## src/rtl/pipeline_pkg.sv

```systemverilog
// rtl/pipeline_pkg.sv - shared pipeline decode constants and FSM state type
// Purpose: opcode encodings, instruction field positions, the return-address
//          register number and the interlock FSM state enum, shared by the
//          interlock unit and the forwarding units.
// Ports:   none (package).
package pipeline_pkg;

  localparam logic [4:0] OP_ADD  = 5'b00000;
  localparam logic [4:0] OP_NOT  = 5'b01000;
  localparam logic [4:0] OP_MOV  = 5'b01001;
  localparam logic [4:0] OP_ASR  = 5'b01100;
  localparam logic [4:0] OP_NOP  = 5'b01101;
  localparam logic [4:0] OP_LD   = 5'b01110;
  localparam logic [4:0] OP_ST   = 5'b01111;
  localparam logic [4:0] OP_BEQ  = 5'b10000;
  localparam logic [4:0] OP_BGT  = 5'b10001;
  localparam logic [4:0] OP_B    = 5'b10010;
  localparam logic [4:0] OP_CALL = 5'b10011;
  localparam logic [4:0] OP_RET  = 5'b10100;

  localparam int OPC_HI = 31;
  localparam int OPC_LO = 27;
  localparam int IMM_BIT = 26;
  localparam int RD_HI  = 25;
  localparam int RD_LO  = 22;
  localparam int RS1_HI = 21;
  localparam int RS1_LO = 18;
  localparam int RS2_HI = 17;
  localparam int RS2_LO = 14;

  localparam logic [3:0] RA_REG = 4'hF;

  typedef enum logic {RUN = 1'b0, STALL = 1'b1} state_t;

  function automatic logic [4:0] ir_opcode(input logic [31:0] ir);
    return ir[OPC_HI:OPC_LO];
  endfunction

  function automatic logic [3:0] ir_rd(input logic [31:0] ir);
    return ir[RD_HI:RD_LO];
  endfunction

endpackage

```

## src/rtl/load_use_interlock_unit_if.sv

```systemverilog
// rtl/load_use_interlock_unit_if.sv - pipeline-side bundle for the load-use interlock
// Purpose: groups the OF/EX instruction words, branch flush and stall controls.
// Ports:   master = pipeline side (drives IRs/branch, receives stall controls);
//          slave  = interlock unit (receives IRs/branch, drives stall controls).
interface load_use_interlock_unit_if #(
  parameter int CNT_W = 16
);
  logic [31:0]      input_OF_IR;
  logic [31:0]      input_EX_IR;
  logic             is_branch_taken;
  logic             stall_pc;
  logic             stall_if_of;
  logic             bubble_ex;
  logic             interlock_active;
  logic [CNT_W-1:0] interlock_count;

  modport master (
    output input_OF_IR, input_EX_IR, is_branch_taken,
    input  stall_pc, stall_if_of, bubble_ex, interlock_active, interlock_count
  );

  modport slave (
    input  input_OF_IR, input_EX_IR, is_branch_taken,
    output stall_pc, stall_if_of, bubble_ex, interlock_active, interlock_count
  );
endinterface

```

## src/rtl/operand_reads_decoder.sv

```systemverilog
// rtl/operand_reads_decoder.sv - which registers an instruction reads as sources
// Purpose: combinational decode of the source registers read by an instruction.
// Ports:   ir        - instruction word
//          src1_used - src1 operand is a register read; src1 - its number
//          src2_used - src2 (or store-data) is a register read; src2 - its number
module operand_reads_decoder
  import pipeline_pkg::*;
(
  input  logic [31:0] ir,
  output logic        src1_used,
  output logic [3:0]  src1,
  output logic        src2_used,
  output logic [3:0]  src2
);

  logic [4:0] op;

  always_comb begin
    op        = ir_opcode(ir);
    src1_used = 1'b1;
    src1      = ir[RS1_HI:RS1_LO];
    src2_used = 1'b0;
    src2      = ir[RS2_HI:RS2_LO];

    case (op)
      OP_NOP, OP_B, OP_BEQ, OP_BGT, OP_CALL, OP_NOT, OP_MOV: src1_used = 1'b0;
      OP_RET: src1 = RA_REG;  // return target comes from the link register
      default: ;
    endcase

    // Store data travels in the rd field, so st reads rd as its second source.
    if (op == OP_ST) begin
      src2_used = 1'b1;
      src2      = ir_rd(ir);
    end else if (!ir[IMM_BIT] && (op <= OP_ASR)) begin
      src2_used = 1'b1;
    end
  end

endmodule

```

## src/rtl/load_use_interlock_unit.sv

```systemverilog
// rtl/load_use_interlock_unit.sv - load-use hazard stall and bubble generator
// Purpose: stalls PC and IF/OF and bubbles OF/EX for STALL_CYCLES cycles when
//          the OF instruction reads the destination of an ld in EX; a taken
//          branch cancels any stall. Counts interlock events (saturating).
// Ports:   clk, reset (async, active-high)
//          bus (slave) - OF/EX IRs, branch flush in; stall controls and count out
module load_use_interlock_unit
  import pipeline_pkg::*;
#(
  parameter int STALL_CYCLES = 1,
  parameter int CNT_W        = 16
) (
  input  logic                    clk,
  input  logic                    reset,
  load_use_interlock_unit_if.slave bus
);

  state_t           state_q, state_d;
  logic [3:0]       remain_q, remain_d;
  logic [CNT_W-1:0] interlock_count_q, interlock_count_d;

  logic       src1_used, src2_used;
  logic [3:0] src1, src2;
  logic [3:0] ex_rd;
  logic       ex_is_ld;
  logic       hazard;
  logic       stall;
  logic       active;

  operand_reads_decoder u_of_reads (
    .ir       (bus.input_OF_IR),
    .src1_used(src1_used),
    .src1     (src1),
    .src2_used(src2_used),
    .src2     (src2)
  );

  always_comb begin
    ex_is_ld = (ir_opcode(bus.input_EX_IR) == OP_LD);
    ex_rd    = ir_rd(bus.input_EX_IR);
    hazard   = ex_is_ld && ((src1_used && (src1 == ex_rd)) ||
                            (src2_used && (src2 == ex_rd)));

    state_d           = state_q;
    remain_d          = remain_q;
    interlock_count_d = interlock_count_q;
    stall             = 1'b0;
    active            = 1'b0;

    if (bus.is_branch_taken) begin
      // Never hold a wrong-path instruction: the flush wins over any stall.
      state_d  = RUN;
      remain_d = 4'd0;
    end else begin
      case (state_q)
        RUN: begin
          if (hazard) begin
            stall    = 1'b1;
            remain_d = 4'(STALL_CYCLES - 1);
            if (STALL_CYCLES > 1) state_d = STALL;
            if (interlock_count_q != '1)
              interlock_count_d = interlock_count_q + CNT_W'(1);
          end
        end
        STALL: begin
          // EX holds the bubble here, so a live hazard is not a new event.
          stall    = 1'b1;
          active   = 1'b1;
          remain_d = remain_q - 4'd1;
          if (remain_q == 4'd1) state_d = RUN;
        end
        default: state_d = RUN;
      endcase
    end
  end

  always_ff @(posedge clk or posedge reset) begin
    if (reset) begin
      state_q           <= RUN;
      remain_q          <= 4'd0;
      interlock_count_q <= '0;
    end else begin
      state_q           <= state_d;
      remain_q          <= remain_d;
      interlock_count_q <= interlock_count_d;
    end
  end

  // Combinational hazard path is masked so nothing stalls while in reset.
  assign bus.stall_pc         = stall && !reset;
  assign bus.stall_if_of      = stall && !reset;
  assign bus.bubble_ex        = stall && !reset;
  assign bus.interlock_active = active && !reset;
  assign bus.interlock_count  = interlock_count_q;

endmodule

```

## src/flat_wrapper.sv

```systemverilog
// flat-port wrapper written by rule: the top's interface ports become plain ports
module load_use_interlock_unit_flat import pipeline_pkg::*;
#(
  parameter int STALL_CYCLES = 1,
  parameter int CNT_W        = 16
)
  (clk, reset, bus_input_OF_IR, bus_input_EX_IR, bus_is_branch_taken, bus_stall_pc, bus_stall_if_of, bus_bubble_ex, bus_interlock_active, bus_interlock_count);
  load_use_interlock_unit_if #(.CNT_W(CNT_W)) bus_i ();
  input  logic clk;
  input  logic reset;
  input wire logic [$bits(bus_i.input_OF_IR)-1:0] bus_input_OF_IR;
  input wire logic [$bits(bus_i.input_EX_IR)-1:0] bus_input_EX_IR;
  input wire logic [$bits(bus_i.is_branch_taken)-1:0] bus_is_branch_taken;
  output wire logic [$bits(bus_i.stall_pc)-1:0] bus_stall_pc;
  output wire logic [$bits(bus_i.stall_if_of)-1:0] bus_stall_if_of;
  output wire logic [$bits(bus_i.bubble_ex)-1:0] bus_bubble_ex;
  output wire logic [$bits(bus_i.interlock_active)-1:0] bus_interlock_active;
  output wire logic [$bits(bus_i.interlock_count)-1:0] bus_interlock_count;
  assign bus_i.input_OF_IR = bus_input_OF_IR;
  assign bus_i.input_EX_IR = bus_input_EX_IR;
  assign bus_i.is_branch_taken = bus_is_branch_taken;
  assign bus_stall_pc = bus_i.stall_pc;
  assign bus_stall_if_of = bus_i.stall_if_of;
  assign bus_bubble_ex = bus_i.bubble_ex;
  assign bus_interlock_active = bus_i.interlock_active;
  assign bus_interlock_count = bus_i.interlock_count;
  load_use_interlock_unit #(.STALL_CYCLES(STALL_CYCLES), .CNT_W(CNT_W)) u_core (.clk(clk), .reset(reset), .bus(bus_i));
endmodule
```

## config.mk

```make
export PLATFORM = asap7
export DESIGN_NAME = load_use_interlock_unit_flat
export DESIGN_NICKNAME = d
export VERILOG_FILES = /design/src/rtl/pipeline_pkg.sv /design/src/rtl/load_use_interlock_unit_if.sv /design/src/rtl/operand_reads_decoder.sv /design/src/rtl/load_use_interlock_unit.sv /design/src/flat_wrapper.sv
export SDC_FILE = /design/constraint.sdc
export NUM_CORES = 1
export LEC_CHECK = 0
export BUFFER_PORTS_ARGS = -buffer_cell BUFx2_ASAP7_75t_R
export CORE_UTILIZATION = 47
export CORNER = BC
export DETAILED_ROUTE_END_ITERATION = 16
export PLACE_DENSITY = 0.81
export SETUP_SLACK_MARGIN = 5.0
export SYNTH_ARGS = -nofsm -noshare
export SYNTH_HDL_FRONTEND = slang
export SYNTH_SLANG_ARGS = --single-unit
```

## constraint.sdc

```tcl
# times in ps, capacitances in fF
create_clock -name clk -period 360 [get_ports clk]
set_input_delay 72 -clock clk [delete_from_list [all_inputs] [get_ports clk]]
set_output_delay 72 -clock clk [all_outputs]
set_load 1 [all_outputs]
```

==> impl_metrics.toml, run 1 <==
[run_status]
status = "complete, no violations"

[die]
rows = 24
io_pins = 87
die_height_um = 8.80
die_area_um2 = 77.4
start_util = 0.497
coreArea_um2 = 43.7
fp.dieW_um = 8.80

[timing]
final_max_slew_viol_count = 0
hold_viol = 0
worst_pin_slew_ps = 55.1
rsz0062_at_grt = "false"
fin_skew_ps = 3.78
slew_headroom = 0.828
period_share = 0.961
max_freq_mhz = 2890
holdWs_ps = 40.1
tns_ps = 0
min_period_ps = 346
finalSetupViolations = 0

[logic_synthesis]
synth_compound_area_frac = 0.191
seq_area_frac_synth = 0.366
ys_seq_elements = 21
netlist_area_um2 = 21.7
synth.distinct_cells = 34
synth_comb_area_leader = "simple AND/OR/NAND/NOR gates"
synth-xor-area-share = 0.0993
syn_avg_cell_area_um2 = 0.132
synthSimpleGateAreaFrac = 0.258
synthCells = 164
yosys_warnings = 1
synthAdderAreaFrac = 0

[cts]
ctsRootBufferMaster = "BUFx2"
cts_setup_buffers = 0
clkTransAtPathRegs_ps = 25
cts_tree = "done"
clk_latency_ps = 35
cts_buffers = 3
clkSinkCount = 21
cts_buffer_depth = 2
htreeDepth = 1
hold_buffers = 0
cts_resized = 0

[global_route]
grt_overflow = 0
grtUsageTotal = 0.0664
grt_pass1_vias = 1642
grt_pass1_wl_um = 673
grt_max_degree = 23

[final_layout]
nFillCells = 254
drive_above_1_share = 0.377
final_common_cell = "BUFx2"
post-route-util = 0.638
antenna_cells = 0
layout.area.seq_um2 = 7.96
fin_area_um2 = 27.9
final_cell_mix = "BUFx2, INVx1, DFFASRHQNx1, TIEHIx1, OR3x1"
area_delta_synth_final_pct = 28.5
multiInputGateArea_um2 = 11.9
nNetsFinal = 304
final_cells = 284

[worst_setup_path]
r2r_cells = 8
crit-reg2reg-capture = "u_core.bus.interlock_count[10]$_DFFE_PP0P_"
crit_fanout = 6
regToRegStartpoint = "u_core.bus.interlock_count[1]$_DFFE_PP0P_"
cp-start-kind = "input port"
cp-end-kind = "primary output"
r2r_slack_ps = 54
cp.required_ps = 288
crit_type = "input port to primary output"
cp.arrival_ps = 274

[routing]
drt_wl_total_um = 399
initialDrtViolationCount = 48
vias_per_cell = 5.97
postRouteAntennaNets = 0
firstDrtPassIters = 4
vias = 1695
drt-wirelength-per-cell_um = 1.40
drc = 0

[power_and_ir_drop]
ir_worst_vdd_mv = 1.63
p_leak_nw = 14.9
p_per_area_mw_per_mm2 = 5280

[place]
dp_cells = 280
dp_hpwl_um = 335
portBuffers = 49
dpl_cell_area_um2 = 27.5
gp_congestion = 0.503

[flow_run]
cap_violations = 0

[worst_hold_path]
whs_path_depth = 1
min_from = "u_core.bus.interlock_count[15]$_DFFE_PP0P_"
hp-class = "flop to flop"
holdPathEnd = "u_core.bus.interlock_count[15]$_DFFE_PP0P_"
cell usage after synthesis:
cell	number	area, um^2
AND3x1	2	0.175
OR4x2	3	0.350
AOI21x1	2	0.233
AND4x1	3	0.306
DFFASRHQNx1	21	7.96
NOR2x1	7	0.612
OR3x1	13	1.14
NAND2x1	7	0.612
XNOR2x1	5	0.875
OA31x2	1	0.219
NAND2x2	1	0.146
NAND3x1	1	0.160
XNOR2x2	7	1.12
OR5x1	1	0.117
OA211x2	6	0.700
BUFx2	3	0.219
AOI22x1	3	0.437
XOR2x2	1	0.160
OR2x6	1	0.175
AND5x1	2	0.233
INVx1	33	1.44
OR3x2	1	0.102
AO21x1	5	0.437
AO32x1	2	0.233
AOI211x1	2	0.350
AO221x1	1	0.146
TIEHIx1	1	0.0437
OR4x1	6	0.612
AO22x1	1	0.131
OAI21x1	9	1.05
AND2x2	6	0.525
BUFx6f	1	0.146
OA21x2	2	0.204
OR2x2	4	0.350
cells by family (layout without fill, tap and decap cells):
logic type / count (synthesis) / after routing
buffers and inverters: 37 / 89
DFF: 21 / 21
AOI/OAI and AO/OA: 34 / 34
xor gates and xnor gates: 13 / 13
and+or+nand+nor: 58 / 58
other: 1 / 21
area by class of cell:
| cell class | instances | share of cell area |
|---|---|---|
| Timing Repair Buffer | 52 | 0.137 |
| Inverter | 33 | 0.0517 |
| Tap cell | 48 | 0.0501 |
| Clock buffer | 4 | 0.0162 |
| Tie cell | 21 | 0.0329 |
| Sequential cell | 21 | 0.285 |
| Multi-Input combinational cell | 105 | 0.427 |
critical path, stage by stage:
cell and delay [ps]:
BUFx2 15, INVx1 9, AND5x1 46, NOR2x1 14
AO221x1 24, AO32x1 27, NAND2x1 21, AOI211x1 23
BUFx2 20
state kept, by name, summed over array words and instances, names as in the netlist:
signal and cells:
u_core.bus.interlock_count 16, u_core.state_q 1, u_core.remain_q 4
power by group:
| part | leakage, nW | total (W) | internal [W] | switching [W] |
|---|---|---|---|---|
| clock | 0.359 | 0.0000573 | 0.0000301 | 0.0000272 |
| combinational | 12.3 | 0.0000334 | 0.0000158 | 0.0000176 |
| sequential | 2.22 | 0.0000565 | 0.0000546 | 0.00000190 |
| total | 14.9 | 0.000147 | 0.000101 | 0.0000467 |
worst max-delay path by stage:
stage                                    from  slack (ps)              end
after floorplan           bus_input_OF_IR[31]          30  bus_stall_if_of
after detailed placement  bus_input_OF_IR[28]          16    bus_bubble_ex
final                     bus_input_OF_IR[28]          14    bus_bubble_ex
after global placement    bus_input_OF_IR[28]          17  bus_stall_if_of
after CTS                 bus_input_OF_IR[28]          15    bus_bubble_ex
after global routing      bus_input_OF_IR[28]           6    bus_bubble_ex
routing by layer:
metal  vias to the layer above  global-route usage  wire (um)
M7                           -                   0          0
M6                           0                   0          0
M5                           0              0.0275         22
M4                          29              0.0193         36
M3                          97               0.127        187
M2                         899               0.151        152
M1                         670                   -          -
stage by stage:
stage | total power (W) | setup WS [ps]
3_5_place_dp | 0.0000918 | 16.1
3_3_place_gp | 0.0000915 | 17.0
5_1_grt | 0.000152 | 6.38
2_1_floorplan | 0.0000785 | 29.9
6_report | 0.000147 | 14.1
4_1_cts | 0.000148 | 15.3
Power figures use the tool's default switching activity.
==> inputs of run 2 (changes only) <==
Settings changed: SYNTH_HIERARCHICAL set to 1, SYNTH_MINIMUM_KEEP_SIZE set to 0.
==> run 2 against run 1 <==
Compared with the run above: synthesized cell count down 4.9%; wire length down 4.0%; sequential power up 29%; setup slack better by 15 ps; worst hold slack better by 1.9 ps; clock power down 28%; via count down 8.4%; clock skew down 1.0 ps; sequential share of layout area up 0.44 points; die area up 0.32%; critical path depth unchanged.
==> impl_metrics.toml, run 2 <==
[logic_synthesis]
synth_compound_area_frac = 0.106
async_flop_share = 1.00
synth.distinct_cells = 33
seq_area_frac_synth = 0.365
yosysMostFrequentCell = "INVx1"
netlist_area_um2 = 21.8
synthAdderAreaFrac = 0
ys.flop_type = "DFFASRHQNx1"
yosys_warnings = 34
syn_avg_cell_area_um2 = 0.140
netlist.area_leader.share = 0.365
synthSimpleGateAreaFrac = 0.276
synthTopCellsByCount = "INVx1, DFFASRHQNx1, AND3x1, XNOR2x1, NOR2x1"
ys_seq_elements = 21
synth_comb_area_leader = "simple AND/OR/NAND/NOR gates"
synthCells = 156
yosys-top-cells-area = "DFFASRHQNx1, XNOR2x1, AND3x1, XNOR2x2, INVx1"
yosys.area.top_type = "DFFASRHQNx1"
synth-xor-area-share = 0.170

[final_layout]
largest_reg_flops = 16
drive_above_1_share = 0.416
antenna_cells = 0
area_delta_synth_final_pct = 26.1
nFillCells = 260
fin_area_um2 = 27.5
final_common_cell = "BUFx2"
final_cell_mix = "BUFx2, INVx1, DFFASRHQNx1, TIEHIx1, AND3x1"
post-route-util = 0.629
layout.area.seq_um2 = 7.96
multiInputGateArea_um2 = 12.0
nNetsFinal = 294

[timing]
slew_headroom = 0.761
worst_pin_slew_ps = 76.5
hold_viol = 0
final_max_slew_viol_count = 0
rsz0062_at_grt = "false"
finalSetupViolations = 0
fin_skew_ps = 2.78
max_freq_mhz = 3020
tns_ps = 0
min_period_ps = 331
period_share = 0.919
holdWs_ps = 42.0

[worst_setup_path]
crit_type = "input port to primary output"
r2r_cells = 5
cp-start-kind = "input port"
cp-end-kind = "primary output"
cp.arrival_ps = 259
cp.required_ps = 288
crit_fanout = 6

[die]
io_pins = 87
die_height_um = 8.81
die_area_um2 = 77.7
rows = 24
start_util = 0.499
coreArea_um2 = 43.7
fp.dieW_um = 8.81

[place]
dp_hpwl_um = 328
dpl_cell_area_um2 = 27.2
gp_congestion = 0.511
portBuffers = 49

[power_and_ir_drop]
ir_worst_vdd_mv = 1.42
p_leak_nw = 17.1
p_per_area_mw_per_mm2 = 5830

[routing]
vias_per_cell = 5.66
drt-wirelength-per-cell_um = 1.40
routed-wl-m3_um = 173
wl_m2_um = 135
postRouteAntennaNets = 0
drc = 0
vias = 1552
wl_m4_um = 37
initialDrtViolationCount = 18
drt_wl_total_um = 383
firstDrtPassIters = 3

[global_route]
grt_pass1_wl_um = 649
grt_overflow = 0
grt_pass1_vias = 1574
grtUsageTotal = 0.0628
grt_max_degree = 18

[cts]
clkSinkCount = 21
clkTransAtPathRegs_ps = 25
hold_buffers = 0
cts_tree = "done"
htreeDepth = 1
clk_latency_ps = 34
cts_buffer_depth = 2
cts_resized = 0
cts_buffers = 3
cts_setup_buffers = 0
ctsRootBufferMaster = "BUFx2"

[worst_hold_path]
hp-class = "flop to flop"
whs_path_depth = 1

[flow_run]
cap_violations = 0

[run_status]
status = "complete, no violations"
==> run 2: final timing paths <==
path	start	end	slack, ps
worst max-delay path	bus_input_OF_IR[27]	bus_stall_pc	29
worst min-delay path	u_core/bus.interlock_count[9]$_DFFE_PP0P_	u_core/bus.interlock_count[9]$_DFFE_PP0P_	42
worst max register to register	u_core/bus.interlock_count[1]$_DFFE_PP0P_	u_core/bus.interlock_count[13]$_DFFE_PP0P_	152
worst min register to register	u_core/bus.interlock_count[9]$_DFFE_PP0P_	u_core/bus.interlock_count[9]$_DFFE_PP0P_	42
max in group asynchronous	reset	u_core/bus.interlock_count[8]$_DFFE_PP0P_	260
min in group asynchronous	reset	u_core/state_q$_DFF_PP0_	50
==> run 2: final cells by class <==
cell class / instances / share of cell area
multi-input combinational: 103 / 0.438
sequential: 21 / 0.290
timing repair buffer: 51 / 0.136
tap: 48 / 0.0509
inverter: 26 / 0.0414
tie: 21 / 0.0334
clock buffer: 4 / 0.0106
==> run 2: worst max-delay path, stage by stage <==
cell and delay [ps]:
BUFx2 14, AND4x2 34, NAND2x1 14, AO21x2 20
XNOR2x2 20, AND5x1 29, OA21x2 19, OA211x2 21
BUFx2 15
==> run 2: power by group <==
part           switching (W)  total (W)  internal (W)  leakage [nW]
clock network      0.0000266  0.0000415     0.0000149         0.174
registers         0.00000372  0.0000729     0.0000692          2.49
logic              0.0000208  0.0000460     0.0000252          14.4
==> run 2: cells by family (layout without fill, tap and decap cells) <==
kind of cell,Yosys count,in the layout
compound gates,20,20
xor+xnor,22,22
buf+inv,31,81
flops,21,21
other cells,1,21
simple gates,61,61
==> run 2: per-layer routing <==
| metal | global-route usage | vias up | share of wire |
|---|---|---|---|
| M7 | 0 | - | 0 |
| M6 | 0 | 0 | 0 |
| M3 | 0.116 | 96 | 0.45 |
| M2 | 0.136 | 804 | 0.35 |
| M4 | 0.0165 | 29 | 0.097 |
| M1 | - | 623 | - |
| M5 | 0.0412 | 0 | 0.094 |
==> run 2: through the flow <==
step	total power [W]	worst slack (ps)	cells
after floorplan	0.000108	21.0	176
after global routing	0.000166	24.1	274
after global placement	0.000121	29.6	270
after CTS	0.000161	28.7	274
after detailed placement	0.000121	28.5	270
final	0.000160	29.2	274
==> inputs of run 3 (changes only) <==
Settings changed: CORE_UTILIZATION 47 to 43, PLACE_DENSITY 0.81 to 0.78, RECOVER_POWER set to 100.
Clock period 360 ps to 280 ps, I/O delays scaled along.
==> run 3 against run 2 <==
Compared with the run above: the flow now finishes with violations (negative setup slack); setup slack got worse by 42 ps; sequential cell count did not move; first-iteration DRC count is 72% higher; final cell count is 2.6% higher; critical path depth unchanged; clock power is 29% higher; clock skew is 0.12 ps higher; die area increased by 7.2%; largest power group unchanged; register-to-register slack lost 84 ps; sequential power is 28% higher; non-clock buffer count up 3; power rose by 31%.
==> impl_metrics.toml, run 3 (same netlist as run 2, synthesis figures left out) <==
[flow_run]
cap_violations = 0

[timing]
slew_headroom = 0.861
finalSetupViolations = 3
period_share = 1.05
min_period_ps = 293
worst_pin_slew_ps = 44.6
max_freq_mhz = 3410
hold_viol = 0
holdWs_ps = 24.1
setup_slack_ps = -13.0
rsz0062_at_grt = "true"
fin_skew_ps = 2.90
final_max_slew_viol_count = 0

[global_route]
grt_overflow = 0
grt_pass1_wl_um = 673
grt_max_degree = 18
grt_pass1_vias = 1513
grtUsageTotal = 0.0602

[power_and_ir_drop]
p_leak_nw = 18.0
p_per_area_mw_per_mm2 = 7380
ir_worst_vdd_mv = 2.37
power.total_w = 0.000210

[cts]
htreeDepth = 1
clkSinkCount = 21
cts_tree = "done"
cts_buffers = 3
clk_latency_ps = 34
clkTransAtPathRegs_ps = 26
ctsRootBufferMaster = "BUFx2"
hold_buffers = 0
cts_setup_buffers = 0
cts_buffer_depth = 2

[run_status]
violations = "negative setup slack"
status = "finished with violations"

[place]
portBuffers = 49
dp_cells = 277
gp_congestion = 0.531
dp_hpwl_um = 332
dp_slack_ps = -18.2

[final_layout]
largest_reg_flops = 16
final_cells = 281
antenna_cells = 0
final_cell_mix = "BUFx2, INVx1, DFFASRHQNx1, TIEHIx1, AND3x1"
final_common_cell = "BUFx2"
nFillCells = 279
nNetsFinal = 297
drive_above_1_share = 0.428
area_delta_synth_final_pct = 30.4

[worst_setup_path]
cp-start-kind = "input port"
critPathMaxStageDelay_ps = 35
cp.required_ps = 224
cp-end-kind = "primary output"
crit_type = "input port to primary output"
crit_chain = "BUFx12f -> AND4x2 -> AND3x1 -> AO21x2 -> XNOR2x2 -> AND5x1 -> OA21x2 -> OA211x2 -> BUFx3"
crit_fanout = 6
cp.arrival_ps = 237
worst_path_max_delay_cell = "AND4x2"

[routing]
vias = 1555
firstDrtPassIters = 3
drc = 0
initialDrtViolationCount = 31
drt-wirelength-per-cell_um = 1.39
drt_wl_total_um = 390
vias_per_cell = 5.53
postRouteAntennaNets = 0

[die]
fp.dieW_um = 9.12
coreArea_um2 = 49.7
start_util = 0.439
io_pins = 87
die_height_um = 9.12
die_area_um2 = 83.2
rows = 26

[worst_hold_path]
hp-class = "input port to async pin"
## run 3: cell types whose count changed in the layout (fill, tap and decap cells not counted), sizes merged
cell	before	now
BUF	55	58
## run 3: path summary, 6_finish.rpt
kind	startpoint	to	slack, ps	cells past startpoint
max reg2reg	u_core/bus.interlock_count[1]$_DFFE_PP0P_	u_core/bus.interlock_count[4]$_DFFE_PP0P_	68	6
min	reset	u_core/remain_q[1]$_DFFE_PP0P_	24	2
max in group asynchronous	reset	u_core/bus.interlock_count[15]$_DFFE_PP0P_	211	3
min in group clk	u_core/bus.interlock_count[8]$_DFFE_PP0P_	u_core/bus.interlock_count[8]$_DFFE_PP0P_	42	1
max	bus_input_OF_IR[27]	bus_bubble_ex	-13	9
min reg2reg	u_core/bus.interlock_count[8]$_DFFE_PP0P_	u_core/bus.interlock_count[8]$_DFFE_PP0P_	42	1
## run 3: report_power, final
| part | switching, W | internal (W) | leakage (nW) |
|---|---|---|---|
| combinational | 0.0000274 | 0.0000356 | 15.4 |
| clock | 0.0000342 | 0.0000192 | 0.174 |
| sequential | 0.00000467 | 0.0000889 | 2.49 |
| total | 0.0000663 | 0.000144 | 18.0 |
## run 3: worst max-delay path: cells and delay by family
family | cells | cell delay, ps
simple gates | 3 | 84
compound gates | 3 | 52
buf+inv | 2 | 23
xor+xnor | 1 | 20
## run 3: stage by stage
stage / util / area (um^2) / TNS [ps]
after global placement: 0.555 / 27.6 / -212
final: 0.573 / 28.4 / -38.9
after global routing: 0.573 / 28.4 / -51.1
after floorplan: - / 22.7 / -66.3
after CTS: 0.570 / 28.3 / -41.1
after detailed placement: 0.555 / 27.6 / -231
## run 3: cell type report
cell class	instances	area, um^2	share of cell area
inverter	26	1.14	0.0400
clock buffer	4	0.292	0.0103
timing repair buffer	54	4.52	0.159
multi-input combinational	103	12.1	0.425
tap	52	1.52	0.0533
tie	21	0.919	0.0323
sequential	21	7.96	0.280
## run 3: repair_timing
item / CTS / global route
resized for setup: 14 / 2
endpoints found under the setup margin: 3 / 3
pin swaps: 8 / 8
cloned: 0 / 0
## run 3: layer usage
metal	wire length, um	global-route usage
M4	47	0.0321
M5	9	0.0170
M7	0	0
M2	145	0.127
M6	0	0
M3	188	0.118
